--- src/rtl/hazard_stall_ctrl.sv ---
// hazard_stall_ctrl: arbitrates load-use, multiply, branch and halt into pipeline enables/flushes.
// Ports: clk, rst (sync, active-high); conflict_stall, branch_taken_ex, mul_ex, halt in;
//        pc_en, ifid_en, ifid_flush, idex_en, idex_flush, exmem_flush, mul_busy,
//        stall_cnt, flush_cnt out.
module hazard_stall_ctrl #(
    parameter int MUL_CYCLES = 4,
    parameter int CNT_W      = 32
) (
    input  logic             clk,
    input  logic             rst,
    input  logic             conflict_stall,
    input  logic             branch_taken_ex,
    input  logic             mul_ex,
    input  logic             halt,
    output logic             pc_en,
    output logic             ifid_en,
    output logic             ifid_flush,
    output logic             idex_en,
    output logic             idex_flush,
    output logic             exmem_flush,
    output logic             mul_busy,
    output logic [CNT_W-1:0] stall_cnt,
    output logic [CNT_W-1:0] flush_cnt
);
    typedef enum logic [1:0] {RUN, MUL_WAIT, HALT} state_t;
    localparam logic [3:0] MLOAD = (MUL_CYCLES >= 2) ? 4'(MUL_CYCLES - 2) : 4'd0;
    localparam logic [CNT_W-1:0] ONE = {{(CNT_W-1){1'b0}}, 1'b1};
    state_t state_q, state_d;
    logic [3:0] mcnt_q, mcnt_d;
    logic [CNT_W-1:0] stall_cnt_q, flush_cnt_q;
    logic run, mul_go, frz, mstall, br, ld;
    always_comb begin
        run    = (state_q == RUN) && !halt;
        mul_go = run && mul_ex && (MUL_CYCLES >= 2);
        // halt wins in both RUN and MUL_WAIT; HALT itself is sticky until rst
        frz    = (state_q == HALT) || halt;
        mstall = mul_go || ((state_q == MUL_WAIT) && !halt && (mcnt_q != 4'd0));
        br     = run && !mul_go && branch_taken_ex;
        ld     = run && !mul_go && !branch_taken_ex && conflict_stall;
        pc_en       = !(frz || mstall || ld);
        ifid_en     = !(frz || mstall || ld);
        idex_en     = !(frz || mstall);
        ifid_flush  = br;
        idex_flush  = br || ld;
        exmem_flush = mstall;
        mul_busy    = (state_q == MUL_WAIT);
        state_d = frz ? HALT : mul_go ? MUL_WAIT :
                  ((state_q == MUL_WAIT) && (mcnt_q != 4'd0)) ? MUL_WAIT : RUN;
        mcnt_d  = mul_go ? MLOAD : (state_q == MUL_WAIT && !halt && mcnt_q != 4'd0) ? mcnt_q - 4'd1 : mcnt_q;
    end
    always_ff @(posedge clk) begin
        if (rst) begin
            state_q     <= RUN;
            mcnt_q      <= 4'd0;
            stall_cnt_q <= '0;
            flush_cnt_q <= '0;
        end else begin
            state_q <= state_d;
            mcnt_q  <= mcnt_d;
            if ((mstall || ld) && !(&stall_cnt_q)) stall_cnt_q <= stall_cnt_q + ONE;
            if (br && !(&flush_cnt_q)) flush_cnt_q <= flush_cnt_q + ONE;
        end
    end
    assign stall_cnt = stall_cnt_q;
    assign flush_cnt = flush_cnt_q;
endmodule

--- config.mk ---
export PLATFORM = asap7
export DESIGN_NAME = hazard_stall_ctrl
export DESIGN_NICKNAME = d
export VERILOG_FILES = /design/src/rtl/hazard_stall_ctrl.sv
export SDC_FILE = /design/constraint.sdc
export NUM_CORES = 1
export LEC_CHECK = 0
export BUFFER_PORTS_ARGS = -buffer_cell BUFx2_ASAP7_75t_R
export CORE_AREA = 2.5 2.5 11.9 12.1
export CORNER = TC
export CTS_BUF_LIST = BUFx16f_ASAP7_75t_R
export CTS_CLUSTER_SIZE = 30
export DETAILED_ROUTE_END_ITERATION = 12
export DIE_AREA = 0 0 14.4 14.6
export PLACE_DENSITY_LB_ADDON = 0.25
export SLEW_MARGIN = 20
export SYNTH_ARGS = -nofsm -noshare
export SYNTH_HDL_FRONTEND = slang
export SYNTH_SLANG_ARGS = --single-unit
--- constraint.sdc ---
# times in ps, capacitances in fF
create_clock -name clk -period 660 [get_ports clk]
set_input_delay 132 -clock clk [delete_from_list [all_inputs] [get_ports clk]]
set_output_delay 132 -clock clk [all_outputs]
set_load 0.5 [all_outputs]
==> run summary, run 1 <==
The number of global-route vias before repair came out at 3660. The global placer's final weighted congestion came out at 0.5292. IR analysis of the VDD net gives a maximum drop of 2.444 mV. The pin count of the biggest net entering global routing is 41. After the first detailed-routing iteration, the DRC count stood at 104. The layout cell share with drive strength beyond 1 is 34.55%. The leakage power came out at 61.63 nW. Counting every sink on the clock net gives 70. The number of CTS-inserted buffers is 9. Measured along the y axis, the die boundary spans 14.60 um. The die area came out at 210.2 um^2.

The half-perimeter wire length after detailed placement came out at 847.5 um. The total number of vias is 3826. The cell depth of the worst flop-to-flop path is 6. The area growth from synthesis to layout came out at 18.88%. The final worst-path cycle share is 64.26%. The worst-case clock buffer depth came out at 2.

The via count normalized by instance count came out at 6.796. The total overflow left after global routing is 0. The count of cells along the worst hold path is 1.

Setup repair after global routing left no endpoint under its margin. The total count of max-transition violations in the final report is 0. The M4 routing resource usage after global routing is 3.244%. The end point of the most critical hold path is stall_cnt[31]$_SDFFE_PP0P_. The register share of total power is 43.3%. The type of destination of the critical path is a primary output.

Dividing the detail-routed wire length by the instance count gives 1.929 um. The startpoint identified for the worst hold timing path is stall_cnt[31]$_SDFFE_PP0P_. Once the floorplan was initialized, standard cells occupied 61.24% of the core. In this run the most used layer during global routing was M3. The number of violations of the max-capacitance limit came out at 0. TritonCTS built the clock tree. The first-pass GRT wire length came out at 1.759 mm. The transition at the pin with the smallest max-transition slack came out at 125.3 ps.

The warning count from the yosys run is 1. The cell at the root of the clock tree is BUFx16f_ASAP7_75t_R. The count of antenna diodes in the layout is 0.

The count of instances resized after the clock tree is built is 0. The clock latency reported for the late side of the worst-skew pair is 49 ps. The detailed-route DRC error count came out at 0.

The net count of the finished layout is 496. The design draws 0.2977 mW. After routing, the total negative slack on setup checks comes to 0 ps. The number of instances in the synthesized netlist is 420. The cell area power density came out at 4768 nW/um^2.

For this design the top-level I/O count stands at 77. In this run the worst hold path is classified as reg -> reg. In this run the power spent charging and discharging nets is 0.06733 mW.

Of the synthesized area, sequential elements account for 38.87%. The worst flop-to-flop path endpoint is stall_cnt[26]$_SDFFE_PP0P_. The worst setup path is of the in -> out kind. The largest fanout on the critical path is 14.

In the layout the commonest cells are 76 x INVx1_ASAP7_75t_R, 76 x BUFx2_ASAP7_75t_R, 70 x DFFHQNx1_ASAP7_75t_R, 29 x OR3x1_ASAP7_75t_R, 28 x AND3x1_ASAP7_75t_R. The routed wire length came out at 1.086 mm. The worst setup path is launched from an input pin. The total internal power is 0.2303 mW.

The worst path required time is 528 ps. On the final layout, the worst clock skew is 5.418 ps. The mean cell area of the mapped netlist is 0.1250 um^2. The antenna violation net count after detailed routing is 0. The M3 demand-to-capacity share in global routing came out at 12.85%. Data arrives at the worst endpoint at 292 ps. The die span in x came out at 14.40 um.

Per report_power, the clock group accounts for 53.2% of the total. The slack of the worst reg-to-reg path came out at 272 ps. The upper clock frequency limit came out at 2358 MHz.

The netlist uses 28 different library cells. The number of hold-slack violations in the final timing report is 0. The worst slew slack as a fraction of its limit came out at 60.84%. The netlist area before placement is 52.52 um^2.

The count of TritonRoute iterations in the first routing pass is 4. The run finished with clean final reports. The net count after synthesis is 426. The number of setup buffers added after CTS is 0. The row count came out at 34.

The number of hold buffers added after cts came out at 0. The count of buffers from port buffering came out at 76. The net switching fraction of the power is 22.62%. The startpoint of the worst-slack reg-to-reg timing path is stall_cnt[1]$_SDFFE_PP0P_. The total global routing track utilization came out at 6.338%.

The floorplan step defined a core boundary enclosing 85.76 um^2. For this run, global-route usage on M2 was measured as 12.47%. The CTS H-tree depth came out at 3.

Of the total power, combinational logic draws 3.5%. The number of endpoints failing setup at the final stage came out at 0. The shortest clock period the worst path allows after layout came out at 424.1 ps. The flip-flop and latch count after synthesis is 70. The clock-pin slew on the worst setup and hold paths came out at 10 ps.
==> worst max-delay path by stage <==
stage | to | startpoint | depth (start not counted)
after detailed placement | stall_cnt[26]$_SDFFE_PP0P_ | halt | 6
after global placement | stall_cnt[26]$_SDFFE_PP0P_ | halt | 6
after CTS | ifid_flush | halt | 4
final | ifid_flush | halt | 4
after floorplan | pc_en | mul_ex | 5
after global routing | ifid_flush | halt | 4
==> cell type report <==
cell class | instances | area, um^2
tap | 68 | 1.983
multi-input combinational | 256 | 27.40
fill | 452 | 23.33
inverter | 76 | 3.324
sequential | 70 | 20.41
clock buffer | 9 | 2.887
clock inverter | 7 | 0.8019
timing repair buffer | 77 | 5.628
==> power groups by stage <==
stage | Sequential, mW | Combinational, mW | Clock (mW)
finish | 0.129 | 0.0104 | 0.158
global route | 0.129 | 0.0111 | 0.163
CTS | 0.129 | 0.0105 | 0.159
detailed placement | 0.132 | 0.0105 | 0
global placement | 0.132 | 0.0103 | 0
floorplan | 0.132 | 0.00846 | 0
==> cells by family (layout without fill, tap and decap cells) <==
logic type / Yosys count / count (layout) / share of synthesized area [%]
and+or+nand+nor: 179 / 179 / 33.18
buffers and inverters: 94 / 169 / 8.967
DFF: 70 / 70 / 38.87
xor gates and xnor gates: 24 / 24 / 7.413
AOI/OAI and AO/OA: 53 / 53 / 11.58
==> worst max-delay path, stage by stage <==
cell and delay [ps]:
BUFx2_ASAP7_75t_R 22, NOR2x1_ASAP7_75t_R 16, AND4x1_ASAP7_75t_R 78, BUFx2_ASAP7_75t_R 38
==> synth_stat cells <==
master	n	area (um^2)
AND2x2_ASAP7_75t_R	26	2.274
AND3x1_ASAP7_75t_R	28	2.449
AND4x1_ASAP7_75t_R	11	1.123
AND5x1_ASAP7_75t_R	2	0.2333
AO21x1_ASAP7_75t_R	9	0.7873
AO32x1_ASAP7_75t_R	1	0.1166
AOI211x1_ASAP7_75t_R	3	0.5249
AOI21x1_ASAP7_75t_R	4	0.4666
AOI221x1_ASAP7_75t_R	1	0.2041
BUFx2_ASAP7_75t_R	17	1.239
BUFx6f_ASAP7_75t_R	1	0.1458
DFFHQNx1_ASAP7_75t_R	70	20.41
INVx1_ASAP7_75t_R	76	3.324
NAND2x1_ASAP7_75t_R	13	1.137
NAND2x2_ASAP7_75t_R	1	0.1458
NAND3x2_ASAP7_75t_R	1	0.2916
NOR2x1_ASAP7_75t_R	15	1.312
NOR3x1_ASAP7_75t_R	8	1.283
OA211x2_ASAP7_75t_R	12	1.400
OA21x2_ASAP7_75t_R	7	0.7144
OAI21x1_ASAP7_75t_R	16	1.866
OR2x2_ASAP7_75t_R	9	0.7873
OR3x1_ASAP7_75t_R	29	2.537
OR4x1_ASAP7_75t_R	24	2.449
OR4x2_ASAP7_75t_R	1	0.1166
OR5x1_ASAP7_75t_R	11	1.283
XNOR2x1_ASAP7_75t_R	3	0.5249
XNOR2x2_ASAP7_75t_R	21	3.368
==> state kept, by name (all words and copies together), names as in the netlist <==
| signal | cells |
|---|---|
| mcnt_q | 4 |
| state_q | 2 |
| flush_cnt | 32 |
| stall_cnt | 32 |
==> per-stage QoR <==
step	instance area (um^2)	cells	hold WS (ps)	utilization [%]	setup WS, ps
after detailed placement	58.74	547	54.39	68.50	222.4
after global routing	62.43	563	57.64	72.80	229.5
after global placement	58.74	547	53.79	68.50	227.4
after floorplan	52.52	420	52.04	-	286.4
after CTS	62.43	563	54.52	72.80	236.1
final	62.43	563	54.67	72.80	235.9
==> layer usage <==
layer	vias up	wire, um
M7	-	0
M5	0	44
M6	0	0
M2	2010	394
M1	1553	-
M3	214	523
M4	49	124
No activity file was read; power rests on OpenSTA's default activity.
==> run 2: changes to the inputs <==
Settings changed: CORE_AREA 2.5 2.5 11.9 12.1 to 2.5 2.5 12.3 12.5, DIE_AREA 0 0 14.4 14.6 to 0 0 14.8 15.
Clock period 660 ps to 397 ps, I/O delays scaled along.
==> run summary, run 2 (synthesized netlist as in run 1, its figures left out) <==
The effective utilization at floorplan is 55.59% (was 61.24%). The total count of max-transition violations in the final report is 0 (unchanged). The number of nets in the layout is 504 (was 496).

The upper clock frequency limit is 2667 MHz. The total number of vias came out at 3841 (was 3826). The cell area power density came out at 7688 nW/um^2 (was 4768 nW/um^2). The number of violations of the max-capacitance limit is 0 (unchanged).

The die area came to 222.0 um^2 (was 210.2 um^2). The layout cell share with drive strength beyond 1 is 35.46% (was 34.55%). The transition at the pin with the smallest max-transition slack came out at 100.2 ps (was 125.3 ps). The worst slew slack as a fraction of its limit came to 68.70% (was 60.84%). The critical path start-end classification is reg -> reg (was in -> out). Unrepaired setup endpoints after global routing: no (unchanged). The clock-pin slew on the worst setup and hold paths was 10 ps (about the same). The final total negative setup slack is 0 ps (unchanged). The final setup slack of the worst path came out at 22.07 ps (was 235.9 ps). The largest fanout on the critical path came out at 16 (was 14).

The type of destination of the critical path was a flop (was primary output). The worst path uses 94.44% of the clock period. The clock tree from TritonCTS is built (unchanged). The total clock sinks is 70 (unchanged). The slack of the worst reg-to-reg path is 22 ps (was 272 ps). The startpoint of the tightest hold check path is stall_cnt[31]$_SDFFE_PP0P_ (unchanged). The number of global-route vias before repair came out at 3697 (was 3660).

The post-place instance area was 59.56 um^2 (was 58.74 um^2). The endpoint of the worst setup timing path is flush_cnt[20]$_SDFFE_PP0P_ (was ifid_flush). The I/O pin total was 77 (unchanged).

The signal arrival time at the worst endpoint came out at 417 ps (was 292 ps). The worst flop-to-flop path endpoint is flush_cnt[20]$_SDFFE_PP0P_ (was stall_cnt[26]$_SDFFE_PP0P_). The count of TritonRoute iterations in the first routing pass was 4 (unchanged).

Most frequent cells in the layout: 76 x INVx1_ASAP7_75t_R, 76 x BUFx2_ASAP7_75t_R, 70 x DFFHQNx1_ASAP7_75t_R, 29 x OR3x1_ASAP7_75t_R, 28 x AND3x1_ASAP7_75t_R (unchanged). The total grt overflow is 0 (unchanged). The CTS H-tree depth came out at 3 (unchanged). The startpoint of the worst-slack reg-to-reg timing path was flush_cnt[18]$_SDFFE_PP0P_ (was stall_cnt[1]$_SDFFE_PP0P_). The worst-case clock buffer depth came to 2 (unchanged). The post-route clock skew is 3.486 ps (was 5.418 ps). Outcome: completed (unchanged).

The die span in x came out at 14.80 um (was 14.40 um). The count of buffers from port buffering is 76 (unchanged). The first-pass GRT wire length is 1.792 mm (was 1.759 mm).

The startpoint of the worst setup timing path is flush_cnt[18]$_SDFFE_PP0P_ (was halt). The number of hold-slack violations in the final timing report is 0 (unchanged). The post-CTS setup-driven buffer insertion count is 0 (unchanged). The cell at the root of the clock tree is BUFx16f_ASAP7_75t_R (unchanged). The half-perimeter wire length after detailed placement came out at 863.1 um (was 847.5 um). The pin count of the biggest net entering global routing is 36 (was 41). The number of hold buffers added after cts came out at 0 (unchanged).

The worst slack at placement came out at 19.89 ps (was 222.4 ps). The number of endpoints failing setup at the final stage was 0 (unchanged). The count of instances resized after the clock tree is built is 0 (unchanged). The detailed-route DRC error count is 0 (unchanged). The maximum resistive drop on vdd came out at 3.650 mV (was 2.444 mV).

The vertical extent of the die is 15 um (was 14.60 um). The leakage power was 62.75 nW (was 61.63 nW). The cell depth of the worst flop-to-flop path came out at 6 (unchanged). The count of antenna diodes in the layout is 0 (unchanged).

The element type at the critical path start was a flop (was input pin). The antenna violation net count after detailed routing is 0 (unchanged). The global placer's final weighted congestion is 0.5619 (was 0.5292).

The average wire length per cell after detail routing is 1.953 um (was 1.929 um). The kind of path behind the tightest hold check is reg -> reg (unchanged). The area of the core came to 94.48 um^2 (was 85.76 um^2). The row count is 36 (was 34). The number of CTS-inserted buffers came to 9 (unchanged). The worst path in the final design needs a cycle of 374.9 ps, including I/O delays and setup. The worst path required time came out at 439 ps (was 528 ps). The design area was 62.83 um^2 (was 62.43 um^2).

The via count normalized by instance count came to 6.692 (was 6.796). The number of violations reported at the end of detailed-routing iteration 0 is 89 (was 104). The routed wire length came to 1.121 mm (was 1.086 mm). The area growth from synthesis to layout is 19.63% (was 18.88%). The clock latency reported for the late side of the worst-skew pair came out at 47 ps (was 49 ps).

The total global routing track utilization was 6.153% (was 6.338%). The final design utilization came to 66.50% (was 72.80%). The worst slack on hold paths was 54.24 ps (was 54.67 ps).
run 2: cell count changes in the layout (fill, tap and decap cells not counted):
cell	delta
BUFx3_ASAP7_75t_R	+8
INVx5_ASAP7_75t_R	-1
INVx6_ASAP7_75t_R	-1
INVx2_ASAP7_75t_R	+2
CKINVDCx5p33_ASAP7_75t_R	-1
run 2: critical path, stage by stage (launching register included):
cell                  delay (ps)
DFFHQNx1_ASAP7_75t_R          61
OR4x1_ASAP7_75t_R             51
OR5x1_ASAP7_75t_R             66
OR4x2_ASAP7_75t_R             81
AND3x1_ASAP7_75t_R            45
AO21x1_ASAP7_75t_R            29
OA211x2_ASAP7_75t_R           35
run 2: per-layer routing:
| layer | part of all wire (%) | up-vias | wire (um) | track usage, % |
|---|---|---|---|---|
| M1 | - | 1566 | - | - |
| M2 | 36 | 2011 | 408 | 12.76 |
| M3 | 48 | 209 | 536 | 11.87 |
| M4 | 12 | 55 | 132 | 3.238 |
| M5 | 3.9 | 0 | 44 | 2.200 |
| M6 | 0 | 0 | 0 | 0 |
| M7 | 0 | - | 0 | 0 |
run 2: per-stage QoR:
step / total power, mW / std cells
2_1_floorplan: 0.2330 / 420
3_3_place_gp: 0.2372 / 559
3_5_place_dp: 0.2374 / 559
4_1_cts: 0.4849 / 574
5_1_grt: 0.4930 / 574
6_report: 0.4830 / 574
run 2: how the worst min path moves through the flow:
| stage | endpoint | slack [ps] | depth (start not counted) |
|---|---|---|---|
| final | stall_cnt[31]$_SDFFE_PP0P_ | 54 | 1 |
| after CTS | stall_cnt[31]$_SDFFE_PP0P_ | 55 | 1 |
| after global routing | stall_cnt[31]$_SDFFE_PP0P_ | 56 | 1 |
| after global placement | stall_cnt[31]$_SDFFE_PP0P_ | 54 | 1 |
| after detailed placement | stall_cnt[31]$_SDFFE_PP0P_ | 54 | 1 |
| after floorplan | stall_cnt[31]$_SDFFE_PP0P_ | 52 | 1 |
run 2: area by class of cell:
cell class                 count  area [um^2]
fill                         513        31.65
timing repair buffer          85        6.328
tap                           72        2.100
inverter                      76        3.324
multi-input combinational    256        27.40
clock inverter                 6       0.3791
clock buffer                   9        2.887
sequential                    70        20.41
run 2: where the power goes:
group / total [mW] / internal (mW) / switching (mW) / leakage, nW
Sequential: 0.215 / 0.213 / 0.00150 / 15.3
Combinational: 0.0180 / 0.00731 / 0.0106 / 42.5
Clock: 0.250 / 0.159 / 0.0913 / 4.96
==> run 3: changes to the inputs <==
Settings changed: CORE_AREA 2.5 2.5 12.3 12.5 to 2.5 2.5 14.2 11, DIE_AREA 0 0 14.8 15 to 0 0 16.7 13.5.
==> run summary, run 3 (synthesized netlist as in run 1, its figures left out) <==
The upper clock frequency limit is 2705 MHz (was 2667 MHz). The clock tree from TritonCTS was built (unchanged). The antenna violation net count after detailed routing is 0 (unchanged).

The number of CTS-inserted buffers was 9 (unchanged). The final total negative setup slack was 0 ps (unchanged). The element type at the critical path start is a flop (unchanged).

The count of buffers from port buffering came out at 76 (unchanged). The row count came out at 30 (was 36). The slack of the worst reg-to-reg path is 27 ps (was 22 ps). The clock latency reported for the late side of the worst-skew pair came to 47 ps (about the same).

The count of filler cells inserted in the layout came out at 509 (was 513). The library cell used most frequently in the layout, excluding fill and tap cells, is BUFx2_ASAP7_75t_R. The leakage power was 62.71 nW (was 62.75 nW).

Outcome: completed (unchanged). The worst-case clock buffer depth is 2 (unchanged). The cell area power density came to 7814 nW/um^2 (was 7688 nW/um^2). The top cell family by delay on the critical path is simple AND/OR/NAND/NOR gates (unchanged).

The total placed cells including tap cells is 546 (was 559). The design area is 62.50 um^2 (was 62.83 um^2). The area growth from synthesis to layout is 19.02% (was 19.63%). The effective utilization at floorplan came to 55.84% (was 55.59%). The maximum resistive drop on vdd came out at 3.035 mV (was 3.650 mV). The layout cell share with drive strength beyond 1 came out at 35.66% (was 35.46%). Unrepaired setup endpoints after global routing: no (unchanged).

The cell depth of the worst flop-to-flop path came out at 6 (unchanged). The number of hold buffers added after cts was 0 (unchanged). The cell at the root of the clock tree is BUFx16f_ASAP7_75t_R (unchanged). The worst path required time is 436 ps (was 439 ps). The clock-pin slew on the worst setup and hold paths is 11 ps (was 10 ps).

The post-place instance area is 59.14 um^2 (was 59.56 um^2). The routed wire length is 1.156 mm (was 1.121 mm). The largest stage delay on the critical path came to 78 ps (was 81 ps).

The count of buffering cells on the critical path with inverters included is 0 (unchanged). List of cells traversed by the critical path: OR4x1 > OR5x1 > OR4x2 > AND3x1 > AO21x1 > OA211x2 (unchanged). The total grt overflow is 0 (unchanged). The area occupied by multi-input gates came out at 27.40 um^2 (unchanged). The half-perimeter wire length after detailed placement came out at 894.6 um (was 863.1 um). The final design utilization came out at 66.47% (was 66.50%). The global placer's final weighted congestion came out at 0.5754 (was 0.5619). The final non-filler cell total was 562 (was 574). The average wire length per cell after detail routing was 2.057 um (was 1.953 um). The transition at the pin with the smallest max-transition slack came out at 144.3 ps (was 100.2 ps). The pin count of the biggest net entering global routing is 39 (was 36). The first-pass GRT wire length came out at 1.782 mm (was 1.792 mm). The total number of vias is 3934 (was 3841). The count of instances resized after the clock tree is built is 0 (unchanged). The critical path start-end classification is reg -> reg (unchanged). The via count normalized by instance count was 7.000 (was 6.692). The count of TritonRoute iterations in the first routing pass is 4 (unchanged). The worst slew slack as a fraction of its limit came to 54.91% (was 68.70%).

The total global routing track utilization is 6.128% (was 6.153%). The post-route clock skew came out at 3.655 ps (was 3.486 ps). The number of violations of the max-capacitance limit is 0 (unchanged). The number of nets in the layout came to 503 (was 504).

The post-CTS setup-driven buffer insertion count came out at 0 (unchanged). The vertical extent of the die was 13.50 um (was 15 um). The worst slack on hold paths is 54.74 ps (was 54.24 ps). The I/O pin total came out at 77 (unchanged). The count of cells along the worst hold path came out at 1 (unchanged).

The die span in x is 16.70 um (was 14.80 um). The detailed-route DRC error count came out at 0 (unchanged). The number of hold-slack violations in the final timing report is 0 (unchanged).

The number of endpoints failing setup at the final stage came out at 0 (unchanged). The count of antenna diodes in the layout is 0 (unchanged). The CTS H-tree depth is 3 (unchanged). The kind of path behind the tightest hold check was reg -> reg (unchanged). The area of the core came out at 94.04 um^2 (was 94.48 um^2). The largest fanout on the critical path came out at 16 (unchanged).

The number of violations reported at the end of detailed-routing iteration 0 is 92 (was 89). Most frequent cells in the layout: 76 x BUFx2_ASAP7_75t_R, 75 x INVx1_ASAP7_75t_R, 70 x DFFHQNx1_ASAP7_75t_R, 29 x OR3x1_ASAP7_75t_R, 28 x AND3x1_ASAP7_75t_R (was 76 x INVx1_ASAP7_75t_R, 76 x BUFx2_ASAP7_75t_R, 70 x DFFHQNx1_ASAP7_75t_R, 29 x OR3x1_ASAP7_75t_R, 28 x AND3x1_ASAP7_75t_R). The die area is 225.5 um^2 (was 222.0 um^2). The type of destination of the critical path was a flop (unchanged). The final worst-path cycle share is 93.13% (was 94.44%). The total count of max-transition violations in the final report came out at 0 (unchanged). The count of cell instances traversed by the critical path is 6 (unchanged). The sequential cell area is 20.41 um^2 (unchanged). The total clock sinks is 70 (unchanged). The signal arrival time at the worst endpoint was 409 ps (was 417 ps). The shortest clock period the worst path allows after layout is 369.7 ps (was 374.9 ps). The number of global-route vias before repair came to 3528 (was 3697). The master of the slowest instance on the critical path is OR4x2_ASAP7_75t_R (unchanged).
-- run 3: cell types whose count changed in the layout (fill, tap and decap cells not counted) --
cell / before / now
BUFx3_ASAP7_75t_R: 9 / 8
INVx1_ASAP7_75t_R: 76 / 75
INVx2_ASAP7_75t_R: 4 / 5
INVx5_ASAP7_75t_R: 0 / 1
-- run 3: layout make-up --
cell class,count,area share [%]
multi-input cells,256,43.83
flip-flops and latches,70,32.66
clock buffers,9,4.619
well taps,60,2.799
repair buffers,84,9.984
clock inverters,7,0.7698
inverters,76,5.342
-- run 3: metal layers --
layer | wire length (um) | up-vias | GRT usage, %
M1 | - | 1566 | -
M2 | 462 | 2080 | 13.78
M3 | 487 | 237 | 10.48
M4 | 158 | 51 | 3.946
M5 | 48 | 0 | 1.909
M6 | 0 | 0 | 0
M7 | 0 | - | 0
-- run 3: metrics by stage --
step	total power, mW	setup WS [ps]
4_1_cts	0.4902	30.34
3_5_place_dp	0.2374	28.24
6_report	0.4884	27.28
5_1_grt	0.4987	22.91
2_1_floorplan	0.2330	49.60
3_3_place_gp	0.2373	37.76
-- run 3: worst paths after layout --
path | startpoint | endpoint
worst max register to register | flush_cnt[26]$_SDFFE_PP0P_ | flush_cnt[20]$_SDFFE_PP0P_
worst min register to register | stall_cnt[31]$_SDFFE_PP0P_ | stall_cnt[31]$_SDFFE_PP0P_
worst min-delay path | stall_cnt[31]$_SDFFE_PP0P_ | stall_cnt[31]$_SDFFE_PP0P_
worst max-delay path | flush_cnt[26]$_SDFFE_PP0P_ | flush_cnt[20]$_SDFFE_PP0P_
-- run 3: power by group --
| group | internal, mW | switching, mW |
|---|---|---|
| combinational | 0.00735 | 0.0107 |
| clock | 0.161 | 0.0951 |
| sequential | 0.213 | 0.00144 |
| total | 0.381 | 0.107 |
